`src/rtl/pulse2_ctrl_if.sv`:
```
// CPU-side register bus for pulse channel 2: write port plus combinational read-back.
interface pulse2_ctrl_if;
  logic       wr_en;
  logic [1:0] wr_addr;
  logic [7:0] wr_data;
  logic [1:0] rd_addr;
  logic [7:0] rd_data;

  modport master (
    output wr_en,
    output wr_addr,
    output wr_data,
    output rd_addr,
    input  rd_data
  );

  modport slave (
    input  wr_en,
    input  wr_addr,
    input  wr_data,
    input  rd_addr,
    output rd_data
  );
endinterface

```
`src/rtl/pulse2_ctrl.sv`:
```
// Pulse channel 2 register front-end and frame sequencer.
// Decodes NR21..NR24 writes into channel fields, derives the 256/128/64 Hz
// sequencer clocks from clk, and holds the trigger level until every
// sequencer clock has produced a rising edge while it was high.
//
// Trigger FSM:
//   state    | meaning
//   ST_IDLE  | trigger low, seen flags ignored
//   ST_ARMED | trigger high, collecting 256/128/64 Hz rising edges
module pulse2_ctrl #(
  parameter int CLK_DIV = 8192
) (
  input  logic              clk,
  input  logic              rst,
  pulse2_ctrl_if.slave      bus,
  output logic              o_clk_256,
  output logic              o_clk_128,
  output logic              o_clk_64,
  output logic [10:0]       o_freq,
  output logic [5:0]        o_length_load,
  output logic [1:0]        o_duty_cycle,
  output logic [3:0]        o_starting_volume,
  output logic [2:0]        o_period,
  output logic              o_env_add,
  output logic              o_length_enable,
  output logic              o_trigger
);

  localparam int DIV_W = (CLK_DIV > 1) ? $clog2(CLK_DIV) : 1;
  localparam logic [DIV_W-1:0] DIV_MAX = DIV_W'(CLK_DIV - 1);

  localparam logic [1:0] A_NR21 = 2'd0;
  localparam logic [1:0] A_NR22 = 2'd1;
  localparam logic [1:0] A_NR23 = 2'd2;
  localparam logic [1:0] A_NR24 = 2'd3;

  localparam logic [0:0] ST_IDLE  = 1'b0;
  localparam logic [0:0] ST_ARMED = 1'b1;

  logic [DIV_W-1:0] r_div;
  logic [2:0]       r_step;
  logic [0:0]       r_state;
  logic [2:0]       r_seen;   // {s64, s128, s256}

  logic [10:0] r_freq;
  logic [5:0]  r_length_load;
  logic [1:0]  r_duty_cycle;
  logic [3:0]  r_starting_volume;
  logic [2:0]  r_period;
  logic        r_env_add;
  logic        r_length_enable;

  logic       w_wrap;
  logic       w_rise_256;
  logic       w_rise_128;
  logic       w_rise_64;
  logic       w_arm;
  logic [7:0] w_rd_data;

  // Rising edges are known one edge early from the step about to increment,
  // so they line up with the edge where the sequencer clock actually goes high.
  always_comb begin
    w_wrap     = (r_div == DIV_MAX);
    w_rise_256 = w_wrap && !r_step[0];
    w_rise_128 = w_wrap && (r_step[1:0] == 2'b01);
    w_rise_64  = w_wrap && (r_step == 3'b011);
    w_arm      = bus.wr_en && (bus.wr_addr == A_NR24) && bus.wr_data[7];
  end

  // Frame sequencer: divider wraps at CLK_DIV-1 and advances the 3-bit step.
  always_ff @(posedge clk) begin
    if (rst) begin
      r_div  <= '0;
      r_step <= '0;
    end else if (w_wrap) begin
      r_div  <= '0;
      r_step <= r_step + 3'd1;
    end else begin
      r_div  <= r_div + DIV_W'(1);
    end
  end

  // Register file: every write is accepted, last write wins.
  always_ff @(posedge clk) begin
    if (rst) begin
      r_freq            <= '0;
      r_length_load     <= '0;
      r_duty_cycle      <= '0;
      r_starting_volume <= '0;
      r_period          <= '0;
      r_env_add         <= 1'b0;
      r_length_enable   <= 1'b0;
    end else if (bus.wr_en) begin
      case (bus.wr_addr)
        A_NR21: begin
          r_duty_cycle  <= bus.wr_data[7:6];
          r_length_load <= bus.wr_data[5:0];
        end
        A_NR22: begin
          r_starting_volume <= bus.wr_data[7:4];
          r_env_add         <= bus.wr_data[3];
          r_period          <= bus.wr_data[2:0];
        end
        A_NR23: begin
          r_freq[7:0] <= bus.wr_data;
        end
        default: begin
          r_length_enable <= bus.wr_data[6];
          r_freq[10:8]    <= bus.wr_data[2:0];
        end
      endcase
    end
  end

  // Trigger hold: arming clears the flags, so a rise on the arming edge never
  // counts; release happens one edge after all three flags are set.
  always_ff @(posedge clk) begin
    if (rst) begin
      r_state <= ST_IDLE;
      r_seen  <= '0;
    end else if (w_arm) begin
      r_state <= ST_ARMED;
      r_seen  <= '0;
    end else if (r_state == ST_ARMED) begin
      if (&r_seen) begin
        r_state <= ST_IDLE;
      end else begin
        r_seen <= r_seen | {w_rise_64, w_rise_128, w_rise_256};
      end
    end
  end

  // Read-back with write-only bits returning 1.
  always_comb begin
    w_rd_data = 8'hFF;
    case (bus.rd_addr)
      A_NR21:  w_rd_data = {r_duty_cycle, 6'h3F};
      A_NR22:  w_rd_data = {r_starting_volume, r_env_add, r_period};
      A_NR23:  w_rd_data = 8'hFF;
      default: w_rd_data = {1'b1, r_length_enable, 6'h3F};
    endcase
  end

  assign bus.rd_data       = w_rd_data;
  assign o_clk_256         = r_step[0];
  assign o_clk_128         = r_step[1];
  assign o_clk_64          = r_step[2];
  assign o_freq            = r_freq;
  assign o_length_load     = r_length_load;
  assign o_duty_cycle      = r_duty_cycle;
  assign o_starting_volume = r_starting_volume;
  assign o_period          = r_period;
  assign o_env_add         = r_env_add;
  assign o_length_enable   = r_length_enable;
  assign o_trigger         = (r_state == ST_ARMED);

endmodule

```
`src/flat_wrapper.sv`:
```
// flat-port wrapper written by rule: the top's interface ports become plain ports
module pulse2_ctrl_flat 
#(
  parameter int CLK_DIV = 8192
)
  (clk, rst, o_clk_256, o_clk_128, o_clk_64, o_freq, o_length_load, o_duty_cycle, o_starting_volume, o_period, o_env_add, o_length_enable, o_trigger, bus_wr_en, bus_wr_addr, bus_wr_data, bus_rd_addr, bus_rd_data);
  pulse2_ctrl_if bus_i ();
  input  logic clk;
  input  logic rst;
  output logic o_clk_256;
  output logic o_clk_128;
  output logic o_clk_64;
  output logic [10:0] o_freq;
  output logic [5:0] o_length_load;
  output logic [1:0] o_duty_cycle;
  output logic [3:0] o_starting_volume;
  output logic [2:0] o_period;
  output logic o_env_add;
  output logic o_length_enable;
  output logic o_trigger;
  input wire logic [$bits(bus_i.wr_en)-1:0] bus_wr_en;
  input wire logic [$bits(bus_i.wr_addr)-1:0] bus_wr_addr;
  input wire logic [$bits(bus_i.wr_data)-1:0] bus_wr_data;
  input wire logic [$bits(bus_i.rd_addr)-1:0] bus_rd_addr;
  output wire logic [$bits(bus_i.rd_data)-1:0] bus_rd_data;
  assign bus_i.wr_en = bus_wr_en;
  assign bus_i.wr_addr = bus_wr_addr;
  assign bus_i.wr_data = bus_wr_data;
  assign bus_i.rd_addr = bus_rd_addr;
  assign bus_rd_data = bus_i.rd_data;
  pulse2_ctrl #(.CLK_DIV(CLK_DIV)) u_core (.clk(clk), .rst(rst), .bus(bus_i), .o_clk_256(o_clk_256), .o_clk_128(o_clk_128), .o_clk_64(o_clk_64), .o_freq(o_freq), .o_length_load(o_length_load), .o_duty_cycle(o_duty_cycle), .o_starting_volume(o_starting_volume), .o_period(o_period), .o_env_add(o_env_add), .o_length_enable(o_length_enable), .o_trigger(o_trigger));
endmodule
```
`config.mk`:
```
export PLATFORM = ihp-sg13g2
export DESIGN_NAME = pulse2_ctrl_flat
export DESIGN_NICKNAME = d
export VERILOG_FILES = /design/src/rtl/pulse2_ctrl_if.sv /design/src/rtl/pulse2_ctrl.sv /design/src/flat_wrapper.sv
export SDC_FILE = /design/constraint.sdc
export NUM_CORES = 1
export LEC_CHECK = 0
export ABC_CLOCK_PERIOD_IN_PS = 1000
export BUFFER_PORTS_ARGS = -buffer_cell sg13g2_buf_2
export CORE_UTILIZATION = 35
export CTS_BUF_LIST = sg13g2_buf_4 sg13g2_buf_8
export DETAILED_ROUTE_END_ITERATION = 16
export SYNTH_ARGS = -nofsm -noshare
export SYNTH_HDL_FRONTEND = slang
export SYNTH_SLANG_ARGS = --single-unit
```
`constraint.sdc`:
```
create_clock -name clk -period 1 [get_ports clk]
set_input_delay 0.1 -clock clk [delete_from_list [all_inputs] [get_ports clk]]
set_output_delay 0.1 -clock clk [all_outputs]
set_load 0.05 [all_outputs]
```
# Yosys cells after proc, flatten, opt, wreduce, memory -nomap -nowiden
# Cells that the tools add are included.
[classes]
addsub = 2
n_eq_ne = 8
n_mux = 4
n_bitwise = 3
reduce_logical = 17
[ops]
columns = ["cell", "n"]
rows = [
  ["$pmux W8 S3", 1],
  ["$add A13 B1 Y13 const B", 1],
  ["$eq A13 B13 Y1 const B", 1],
  ["$reduce_and A2 Y1", 5],
  ["$eq A2 B1 Y1 const B", 3],
  ["$eq A2 B2 Y1 const B", 3],
  ["$logic_and A1 B1 Y1", 5],
  ["$logic_not A2 Y1", 2],
  ["$reduce_or A2 Y1", 2],
  ["$add A3 B1 Y3 const B", 1],
  ["$eq A3 B2 Y1 const B", 1],
  ["$mux W1", 3],
  ["$or A3 B3 Y3", 1],
  ["$reduce_and A3 Y1", 1],
  ["$reduce_or A3 Y1", 1],
  ["$not A1 Y1", 2],
  ["$logic_not A1 Y1", 1],
]
[word_totals]
regBits = 48
input_bits = 15
out_inout_bits = 40

# Longest topological paths before layout
# Gate-level depths: netlist of the first run.
[logic_depth]
depth_word = 4
depth_mapped = 5
ltp_nobuf = 3

# Least setup slack after synthesis of the first run
# No wires, ideal clock.
[synth_timing]
kind = "register to register"
from = "register u_core.r_div[1]"
to = "register u_core.r_div[12]"
arrival_ps = 892
required_ps = 878
slack_ps = -14
path_stages_with_launch = 5
path_buffers = 1
path_cell_list = "dfrbpq_1 > nand4_1 > buf_4 > nor4_2 > mux2_1"
[synth_via]
elab_chain_len = 2
elab_cells_between_ends = 3
[synth_rtl]
columns = ["item", "line", "text"]
rows = [
  ["start: declaration", "pulse2_ctrl.sv:40", "logic [DIV_W-1:0] r_div;"],
  ["start signal: assignment", "pulse2_ctrl.sv:79", "r_div <= r_div + DIV_W'(1);"],
  ["parallel branches: the longest is 2 deep, another holds $add A13 B1 Y13", "n/a", ""],
]
# Several ways; the timed one is not identified.
# A chain may end at the register's enable or synchronous reset.

# Worst setup path after layout of the first run
[layout_timing]
from = "register u_core.r_div[1]"
to = "register u_core.r_step[2]"
[layout_via]
elab_chain_len = 1
[layout_rtl]
columns = ["item", "line", "text"]
rows = [
  ["$eq A13 B13 Y1", "pulse2_ctrl.sv:63", "w_wrap = (r_div == DIV_MAX);"],
  ["end signal: assignment", "pulse2_ctrl.sv:77", "r_step <= r_step + 3'd1;"],
  ["end: declaration", "pulse2_ctrl.sv:41", "logic [2:0] r_step;"],
]
# No other way between the ends.

==> flow_metrics.tcl, run 1 <==
set metrics [dict create \
    max_stage_delay_ps 210 \
    vias 1968 \
    synth_flop_cell "dfrbpq_1" \
    ant_nets 0 \
    place_area_um2 5262 \
    slew_headroom_pct 82.37 \
    p_leak_uw 0.4073 \
    grt_max_degree 9 \
    worstHoldPathType "in2reg" \
    area_growth_pct 27.13 \
    layout-drive-gt1-share_pct 19.89 \
    multi_input_area_um2 1793 \
    cts.sinks 48 \
    nets 382 \
    gr-total-overflow 0 \
    critPathKind "reg2reg" \
    cts.htree.levels 3 \
    cap_violations 0 \
    outcome "completed" \
    drc_errors 0 \
    period_share_pct 96.37 \
    synth_comb_area_leader "simple AND/OR/NAND/NOR gates" \
    cts_tree "built" \
    tightest_slew_ps 442.0 \
    cts_root_buf "buf_4" \
    final_area_um2 5458 \
    netlist_area_um2 4293 \
    numCtsBuffers 9 \
    holdBufCountCts 0 \
    firstDrtPassIters 4 \
    end_kind "flop" \
    drv_slew 0 \
    startpoint_type "flop" \
    synth.distinct_cells 29 \
    clock_skew_ps 9.069 \
    fin_tns_setup_ps 0 \
    fp.dieArea_um2 21240 \
    syn_inst 236 \
    io_pins 55 \
    worst_skew_pair.late_latency_ps 230 \
    ir_drop_v 0.005408 \
    gp_congestion 0.5033 \
    cp.arrival_ps 1070 \
    final-hold-violation-count 0 \
    total_power_uw 3787 \
    rsz0062_at_grt "yes" \
    drt-initial-drc-count 96 \
    cts.path.max_buffers 2 \
    period_minus_slack_ps 963.7 \
    power_density_nw_per_um2 693.8 \
    grt_usage_pct 5.379 \
    rrSetupSlack_ps 40 \
    drv_fanout 0 \
    ys_warn_count 1 \
    synth-xor-area-share_pct 1.353 \
    cts.reportedPaths.clkPinSlew_ps 50 \
    required_ps 1110 \
    grt_pass1_wl_um 12920 \
    die_height_um 145.8 \
    fmax_ghz 1.038 \
    synth-simple-area-share_pct 23.80 \
    crit_path_cell_trace "nand4_1, buf_2, nor4_1, mux2_1" \
    cp_max_fo 8 \
    well_tap_count 0 \
    floorplan.rows 28 \
    layout_commonest_cell "buf_2" \
    synth.avg_cell_area_um2 18.19 \
    pre_cts_slack_ps -5.446 \
    diodes 0 \
    start_util_pct 36.74 \
    place_hpwl_um 6520 \
    routed_wl_um 8247 \
    core_um2 11680 \
    worst_path_max_delay_cell "nor4_1" \
    vias_per_cell 5.290 \
    final-setup-viol-count 0 \
    cts_setup_buffers 0 \
    regArea_um2 2359 \
    synth_compound_area_share_pct 7.987 \
    muxShareOfSynthArea_pct 8.453 \
    setup_ws_ps 36.30 \
    grt_pass1_vias 2083 \
    synth_seq_cells 48 \
    seq_area_frac_synth_pct 54.78 \
    portBuffers 54 \
    whs_ps 27.79 \
    antenna_found_initial 0 \
    wl_per_cell_um 22.17 \
    fill_cells 717 \
    layout_common_cells "buf_2, tiehi, dfrbpq_1" \
    die_w_um 145.8 \
]
-- sequential cells by signal, indices dropped and copies added, names as in the netlist --
| name | flops |
|---|---|
| u_core.r_seen | 3 |
| u_core.o_length_enable | 1 |
| u_core.o_trigger | 1 |
| u_core.o_starting_volume | 4 |
| u_core.o_length_load | 6 |
| u_core.r_div | 13 |
| u_core.o_env_add | 1 |
| u_core.o_period | 3 |
| u_core.r_step | 3 |
| u_core.o_duty_cycle | 2 |
| u_core.o_freq | 11 |
-- power breakdown --
| group | switching [uW] | internal (uW) |
|---|---|---|
| Combinational | 224 | 114 |
| Clock | 432 | 353 |
| Sequential | 17.5 | 2650 |
| Total | 673 | 3110 |
-- timing repair --
action	in CTS	in global routing
endpoints found under the hold margin	0	0
resized for setup	0	6
setup endpoints to repair	0	16
-- layer usage --
metal   up-vias  track usage (%)  wire (um)
Metal1     1081                -          -
Metal2      861            13.31       4301
Metal3       26            8.740       3821
Metal4        0                0        124
Metal5        -                0          0
-- stage by stage --
step | std cells | utilization (%)
2_1_floorplan | 283 | -
3_3_place_gp | 356 | 45.03
3_5_place_dp | 356 | 45.03
4_1_cts | 372 | 46.48
5_1_grt | 372 | 46.71
6_report | 372 | 46.71
-- final timing paths --
check                           cells past startpoint             start               end
worst max-delay path                                4   u_core.r_div[1]  u_core.r_step[2]
worst min-delay path                                2               rst   u_core.r_div[5]
worst max register to register                      4   u_core.r_div[1]  u_core.r_step[2]
worst min register to register                      2  u_core.r_seen[1]  u_core.r_seen[1]
-- logic make-up (layout without fill, tap and decap cells) --
group | count (synthesis) | in the layout
AOI/OAI and AO/OA | 36 | 36
and+or+nand+nor | 106 | 106
DFF | 48 | 48
xor gates and xnor gates | 4 | 4
other | 1 | 48
buffers and inverters | 21 | 110
muxes | 20 | 20
-- worst max-delay path, delay by kind of cell, from the launching register on --
kind / cells / cell delay, ps
flops: 1 / 190
buf+inv: 1 / 140
simple gates: 2 / 320
mux: 1 / 200
-- synth_stat cells, drive strengths merged, types with 8 or more instances --
cell type / number / area [um^2]
nor2b: 8 / 72.58
o21ai: 13 / 117.9
nand3b: 11 / 139.7
nand2: 13 / 94.35
nand2b: 8 / 72.58
mux2: 20 / 362.9
buf: 14 / 110.7
a21oi: 19 / 172.4
dfrbpq: 48 / 2351
nand3: 17 / 154.2
and2: 12 / 108.9
nor2: 14 / 101.6
-- area by class of cell --
cell class / instances / area share, %
flip-flops and latches: 48 / 43.22
clock buffers: 9 / 2.394
repair buffers: 87 / 13.76
multi-input cells: 166 / 32.85
clock inverters: 7 / 0.6981
tie cells: 48 / 6.383
inverters: 7 / 0.6981
(Power assumes the default switching activity.)
==> run 2, diff against run 1 <==
Settings changed: CORE_UTILIZATION 35 to 45, PLACE_DENSITY set to 0.72.
==> run 2 against run 1 <==
Against the previous run: sequential power is essentially flat; cell count rose by 1.1%; die area down 17%; via count grew 1.1%; highest routed layer unchanged; sequential share of layout area is 0.48 points lower; worst hold slack improved by 35 ps; clock-buffer cell count unchanged; critical path type unchanged; combinational power barely moved; global-route usage up 1.1 points; clock power is 0.5% lower; cell area is 1.1% higher; register-to-register slack worse by 20 ps.
==> flow_metrics.tcl, run 2 (synthesized netlist as in run 1, its figures left out) <==
set metrics [dict create \
    outcome "completed" \
    drt-initial-drc-count 155 \
    cp.arrival_ps 1110 \
    multi_input_area_um2 1800 \
    route.metal4.wl_um 296 \
    fill_cells 511 \
    grt_pass1_vias 1984 \
    wl_metal2_um 4472 \
    power_frac_clock_pct 20.6 \
    rsz0062_at_grt "yes" \
    dr_wl_metal3_um 3239 \
    critPathKind "reg2reg" \
    grt_max_degree 9 \
    reg2reg_to "u_core.r_step[0]" \
    endpoint "u_core.r_step[0]" \
    drv_fanout 0 \
    regArea_um2 2359 \
    start_util_pct 46.85 \
    numCtsBuffers 9 \
    whs_ps 63.09 \
    core_um2 9163 \
    place_hpwl_um 6361 \
    rrSetupSlack_ps 20 \
    vias 1990 \
    r2r-start "u_core.r_div[9]" \
    routed_wl_um 8008 \
    slew_headroom_pct 81.86 \
    crit_path_cell_trace "nand4_1, buf_4, nor4_2, buf_1, mux2_1" \
    final-setup-viol-count 0 \
    fmax_ghz 1.019 \
    vias_per_cell 5.293 \
    power_density_nw_per_um2 685.3 \
    cts.path.max_buffers 2 \
    diodes 0 \
    worstSetupStartpoint "u_core.r_div[9]" \
    largest_reg_flops 13 \
    fin_tns_setup_ps 0 \
    layout_commonest_cell "buf_2" \
    cts.sinks 48 \
    pwr-share-comb_pct 8.9 \
    area_growth_pct 28.57 \
    cts_root_buf "buf_4" \
    io_pins 55 \
    cts.reportedPaths.clkPinSlew_ps 50 \
    final-hold-violation-count 0 \
    period_share_pct 98.10 \
    fp.dieArea_um2 17600 \
    grt_pass1_wl_um 12560 \
    die_height_um 132.7 \
    cts_tree "built" \
    floorplan.rows 25 \
    startpoint_type "flop" \
    seqPwrFrac_pct 70.4 \
    portBuffers 54 \
    worstHoldPathType "in2reg" \
    p_leak_uw 0.2467 \
    gr-total-overflow 0 \
    wl_per_cell_um 21.30 \
    antenna_found_initial 0 \
    ir_drop_v 0.004746 \
    swShare_pct 17.63 \
    ant_nets 0 \
    nets 386 \
    worst_path_max_delay_cell "dfrbpq_1" \
    rr_worst_depth 5 \
    cap_violations 0 \
    firstDrtPassIters 4 \
    clock_skew_ps 5.402 \
    end_kind "flop" \
    layout_common_cells "buf_2, tiehi, dfrbpq_1" \
    required_ps 1120 \
    drv_slew 0 \
    gp_congestion 0.4658 \
    p_sw_uw 666.9 \
    top_register "u_core.r_div" \
    max_stage_delay_ps 190 \
    grt_usage_pct 6.460 \
    cp_max_fo 5 \
    worst_skew_pair.late_latency_ps 230 \
    tightest_slew_ps 454.7 \
    cts.htree.levels 3 \
    highest_layer "Metal4" \
    well_tap_count 0 \
    drc_errors 0 \
    layout-drive-gt1-share_pct 20.48 \
    die_w_um 132.7 \
    p_int_uw 3115 \
    period_minus_slack_ps 981.0 \
]
==> run 2: area by class of cell <==
class | count | share of cell area (%)
Clock buffer | 9 | 2.367
Clock inverter | 7 | 0.6903
Inverter | 7 | 0.6903
Multi-Input combinational cell | 166 | 32.61
Sequential cell | 48 | 42.74
Tie cell | 48 | 6.312
Timing Repair Buffer | 91 | 14.60
==> run 2: worst max-delay path: cells and delay by family, from the launching register on <==
kind	cells	cell delay [ps]
AND/OR/NAND/NOR	2	290
buffers and inverters	2	240
multiplexers	1	150
flip-flops	1	190
==> run 2: power by group through the flow <==
| stage | sequential (uW) | clock, uW | combinational [uW] |
|---|---|---|---|
| 6_report | 2660 | 780 | 338 |
| 5_1_grt | 2660 | 887 | 367 |
| 4_1_cts | 2660 | 804 | 331 |
| 3_5_place_dp | 2700 | 0 | 330 |
| 3_3_place_gp | 2700 | 0 | 325 |
| 2_1_floorplan | 2760 | 0 | 159 |
==> run 2: worst min path at each step <==
stage | start | end | depth (start not counted) | slack, ps
after global placement | u_core.r_seen[1] | u_core.r_seen[1] | 2 | 280
final | bus_wr_data[4] | u_core.o_starting_volume[0] | 3 | 60
after global routing | bus_wr_data[3] | u_core.o_env_add | 3 | 40
after CTS | bus_wr_data[4] | u_core.o_starting_volume[0] | 3 | 50
after floorplan | bus_wr_data[3] | u_core.o_env_add | 2 | 210
after detailed placement | u_core.r_seen[2] | u_core.r_seen[2] | 2 | 290
==> run 2: repair_timing <==
item                                    4_1_cts  5_1_grt
pin swaps                                     1        8
resized for setup                             2        4
hold endpoints to repair                      0        0
cloned                                        0        0
hold buffers                                  0        0
setup buffers                                 1        3
endpoints found under the setup margin        4       10
==> run 2: metal layers <==
metal   vias to the layer above  global-route usage, %
Metal5                        -                      0
Metal4                        0                      0
Metal3                       34                  8.942
Metal2                      863                  18.06
Metal1                     1093                      -
==> run 2: metrics by stage <==
step / power (uW) / cell area, um^2 / setup slack, ps / util [%] / instances
after CTS: 3800 / 5478 / 18.84 / 59.78 / 373
after global routing: 3918 / 5519 / -13.87 / 60.24 / 376
after global placement: 3024 / 5289 / -1.823 / 57.72 / 356
final: 3783 / 5519 / 19.00 / 60.24 / 376
after detailed placement: 3030 / 5289 / -31.20 / 57.72 / 356
after floorplan: 2919 / 4639 / -4.497 / - / 283
==> run 3, diff against run 2 <==
==> constraint.sdc (replaced) <==
create_clock -name clk -period 1 [get_ports clk]
set_input_delay 0.2 -clock clk [delete_from_list [all_inputs] [get_ports clk]]
set_output_delay 0.2 -clock clk [all_outputs]
set_load 0.05 [all_outputs]
==> run 3 against run 2 <==
Against the previous run: the run now ends with setup timing unresolved; critical path depth down 1; clock power grew 1%; sequential cell count unchanged; core utilization is 1.3 points higher; power up 0.55%; cell count increased by 2.9%; clock skew up 2.3 ps; non-clock buffer count up 11; sequential share of layout area decreased by 0.84 points; largest power group unchanged.
==> flow_metrics.tcl, run 3 (synthesized netlist as in run 1, its figures left out) <==
set metrics [dict create \
    diodes 0 \
    rsz0062_at_grt "yes" \
    nets 397 \
    max_stage_delay_ps 230 \
    cts_root_buf "buf_4" \
    cp_max_fo 8 \
    gr-total-overflow 0 \
    period_minus_slack_ps 1028 \
    die_w_um 132.7 \
    top_register "u_core.r_div" \
    die_height_um 132.7 \
    fmax_ghz 0.9726 \
    grtUsagemetal2_pct 18.06 \
    tightest_slew_ps 461.7 \
    place_area_um2 5331 \
    required_ps 1120 \
    cts.path.max_buffers 2 \
    grt.metal3_usage_pct 9.871 \
    power_density_nw_per_um2 674.0 \
    setup_ws_ps -28.18 \
    layout_common_cells "buf_2, tiehi, buf_1, dfrbpq_1, mux2_1" \
    numCtsBuffers 9 \
    wl_per_cell_um 21.81 \
    fin_tns_setup_ps -52.10 \
    place_hpwl_um 6584 \
    cts.htree.levels 3 \
    critPathKind "reg2reg" \
    firstDrtPassIters 4 \
    worstSetupStartpoint "u_core.r_div[1]" \
    grt_pass1_wl_um 13280 \
    core_um2 9163 \
    grt_usage_pct 6.726 \
    well_tap_count 0 \
    area_growth_pct 31.45 \
    grt-busiest-layer "Metal2" \
    gp_congestion 0.4537 \
    floorplan.rows 25 \
    worst_skew_pair.late_latency_ps 230 \
    outcome "finished with violations" \
    worst_path_max_delay_cell "nor4_2" \
    io_pins 55 \
    final_area_um2 5643 \
    layout_commonest_cell "buf_2" \
    drv_fanout 0 \
    clock_skew_ps 7.690 \
    min_from "rst" \
    ant_nets 0 \
    drc_errors 0 \
    slew_headroom_pct 81.59 \
    antenna_found_initial 0 \
    start_util_pct 46.85 \
    fill_cells 512 \
    r2r-start "u_core.r_div[1]" \
    final-hold-violation-count 0 \
    drt-initial-drc-count 106 \
    worstHoldPathType "in2reg" \
    largest_reg_flops 13 \
    startpoint_type "flop" \
    grt_use_metal4_pct 0 \
    holdBufCountCts 0 \
    cp.arrival_ps 1150 \
    routed_wl_um 8442 \
    p_leak_uw 0.2398 \
    end_kind "flop" \
    ir_drop_v 0.005132 \
    vias_per_cell 5.171 \
    multi_input_area_um2 1823 \
    crit_path_cell_trace "nand4_1, buf_4, nor4_2, mux2_1" \
    drv_slew 0 \
    cap_violations 0 \
    grt_max_degree 9 \
    final-setup-viol-count 3 \
    violations "setup timing" \
    cts.sinks 48 \
    fp.dieArea_um2 17600 \
    regArea_um2 2364 \
    path_delay_family "simple AND/OR/NAND/NOR gates" \
    cts_tree "built" \
    grt_pass1_vias 2097 \
    period_share_pct 102.8 \
    portBuffers 54 \
    layout-drive-gt1-share_pct 21.71 \
    crit_buf_inv 1 \
    vias 2001 \
    cts.reportedPaths.clkPinSlew_ps 50 \
]
## run 3: cell types whose count changed in the layout (fill, tap and decap cells not counted), moves of 2 or more
| cell | delta |
|---|---|
| buf_4 | -3 |
| dfrbpq_2 | +3 |
| dfrbpq_1 | -3 |
| buf_2 | +2 |
| buf_1 | +10 |
| buf_8 | +2 |
## run 3: routing by layer
layer	wire, um	up-vias
Metal1	-	1114
Metal2	4997	871
Metal3	3356	16
Metal4	88	0
Metal5	0	-
## run 3: what timing repair did
action	CTS	global route
gates resized for setup	3	12
setup buffers	4	3
endpoints found under the hold margin	0	0
endpoints found under the setup margin	9	12
pin swaps	4	8
## run 3: final cells by class
class | count | share of cell area (%)
Multi-Input combinational cell | 166 | 32.32
Tie cell | 48 | 6.174
Clock inverter | 7 | 0.6752
Sequential cell | 48 | 41.90
Inverter | 7 | 0.6752
Timing Repair Buffer | 102 | 15.95
Clock buffer | 9 | 2.315
## run 3: where the power goes
| group | switching (uW) | internal, uW |
|---|---|---|
| clock | 438 | 353 |
| combinational | 228 | 119 |
| sequential | 17.0 | 2650 |
| total | 683 | 3120 |
## run 3: worst paths after layout
check	endpoint	slack, ps	depth (start not counted)
worst max-delay path	u_core.r_div[12]	-30	4
worst min-delay path	u_core.o_trigger	140	2
worst max register to register	u_core.r_div[12]	-30	4
worst min register to register	u_core.r_seen[2]	300	2
## run 3: worst reg2reg max path, stage by stage, from the launching register on
cell and delay (ps):
dfrbpq_2 190, nand4_1 150, buf_4 150, nor4_2 230, mux2_1 200
## run 3: metrics by stage
| step | hold slack (ps) | utilization [%] | instances | total power, uW | setup slack, ps |
|---|---|---|---|---|---|
| global route | 128.6 | 61.58 | 387 | 3927 | -57.44 |
| detailed placement | 296.0 | 58.18 | 364 | 3039 | -97.11 |
| finish | 140.4 | 61.58 | 387 | 3803 | -28.18 |
| floorplan | 266.8 | - | 283 | 2920 | -3.073 |
| global placement | 285.6 | 58.18 | 364 | 3032 | -76.71 |
| CTS | 131.2 | 60.51 | 384 | 3826 | -20.94 |
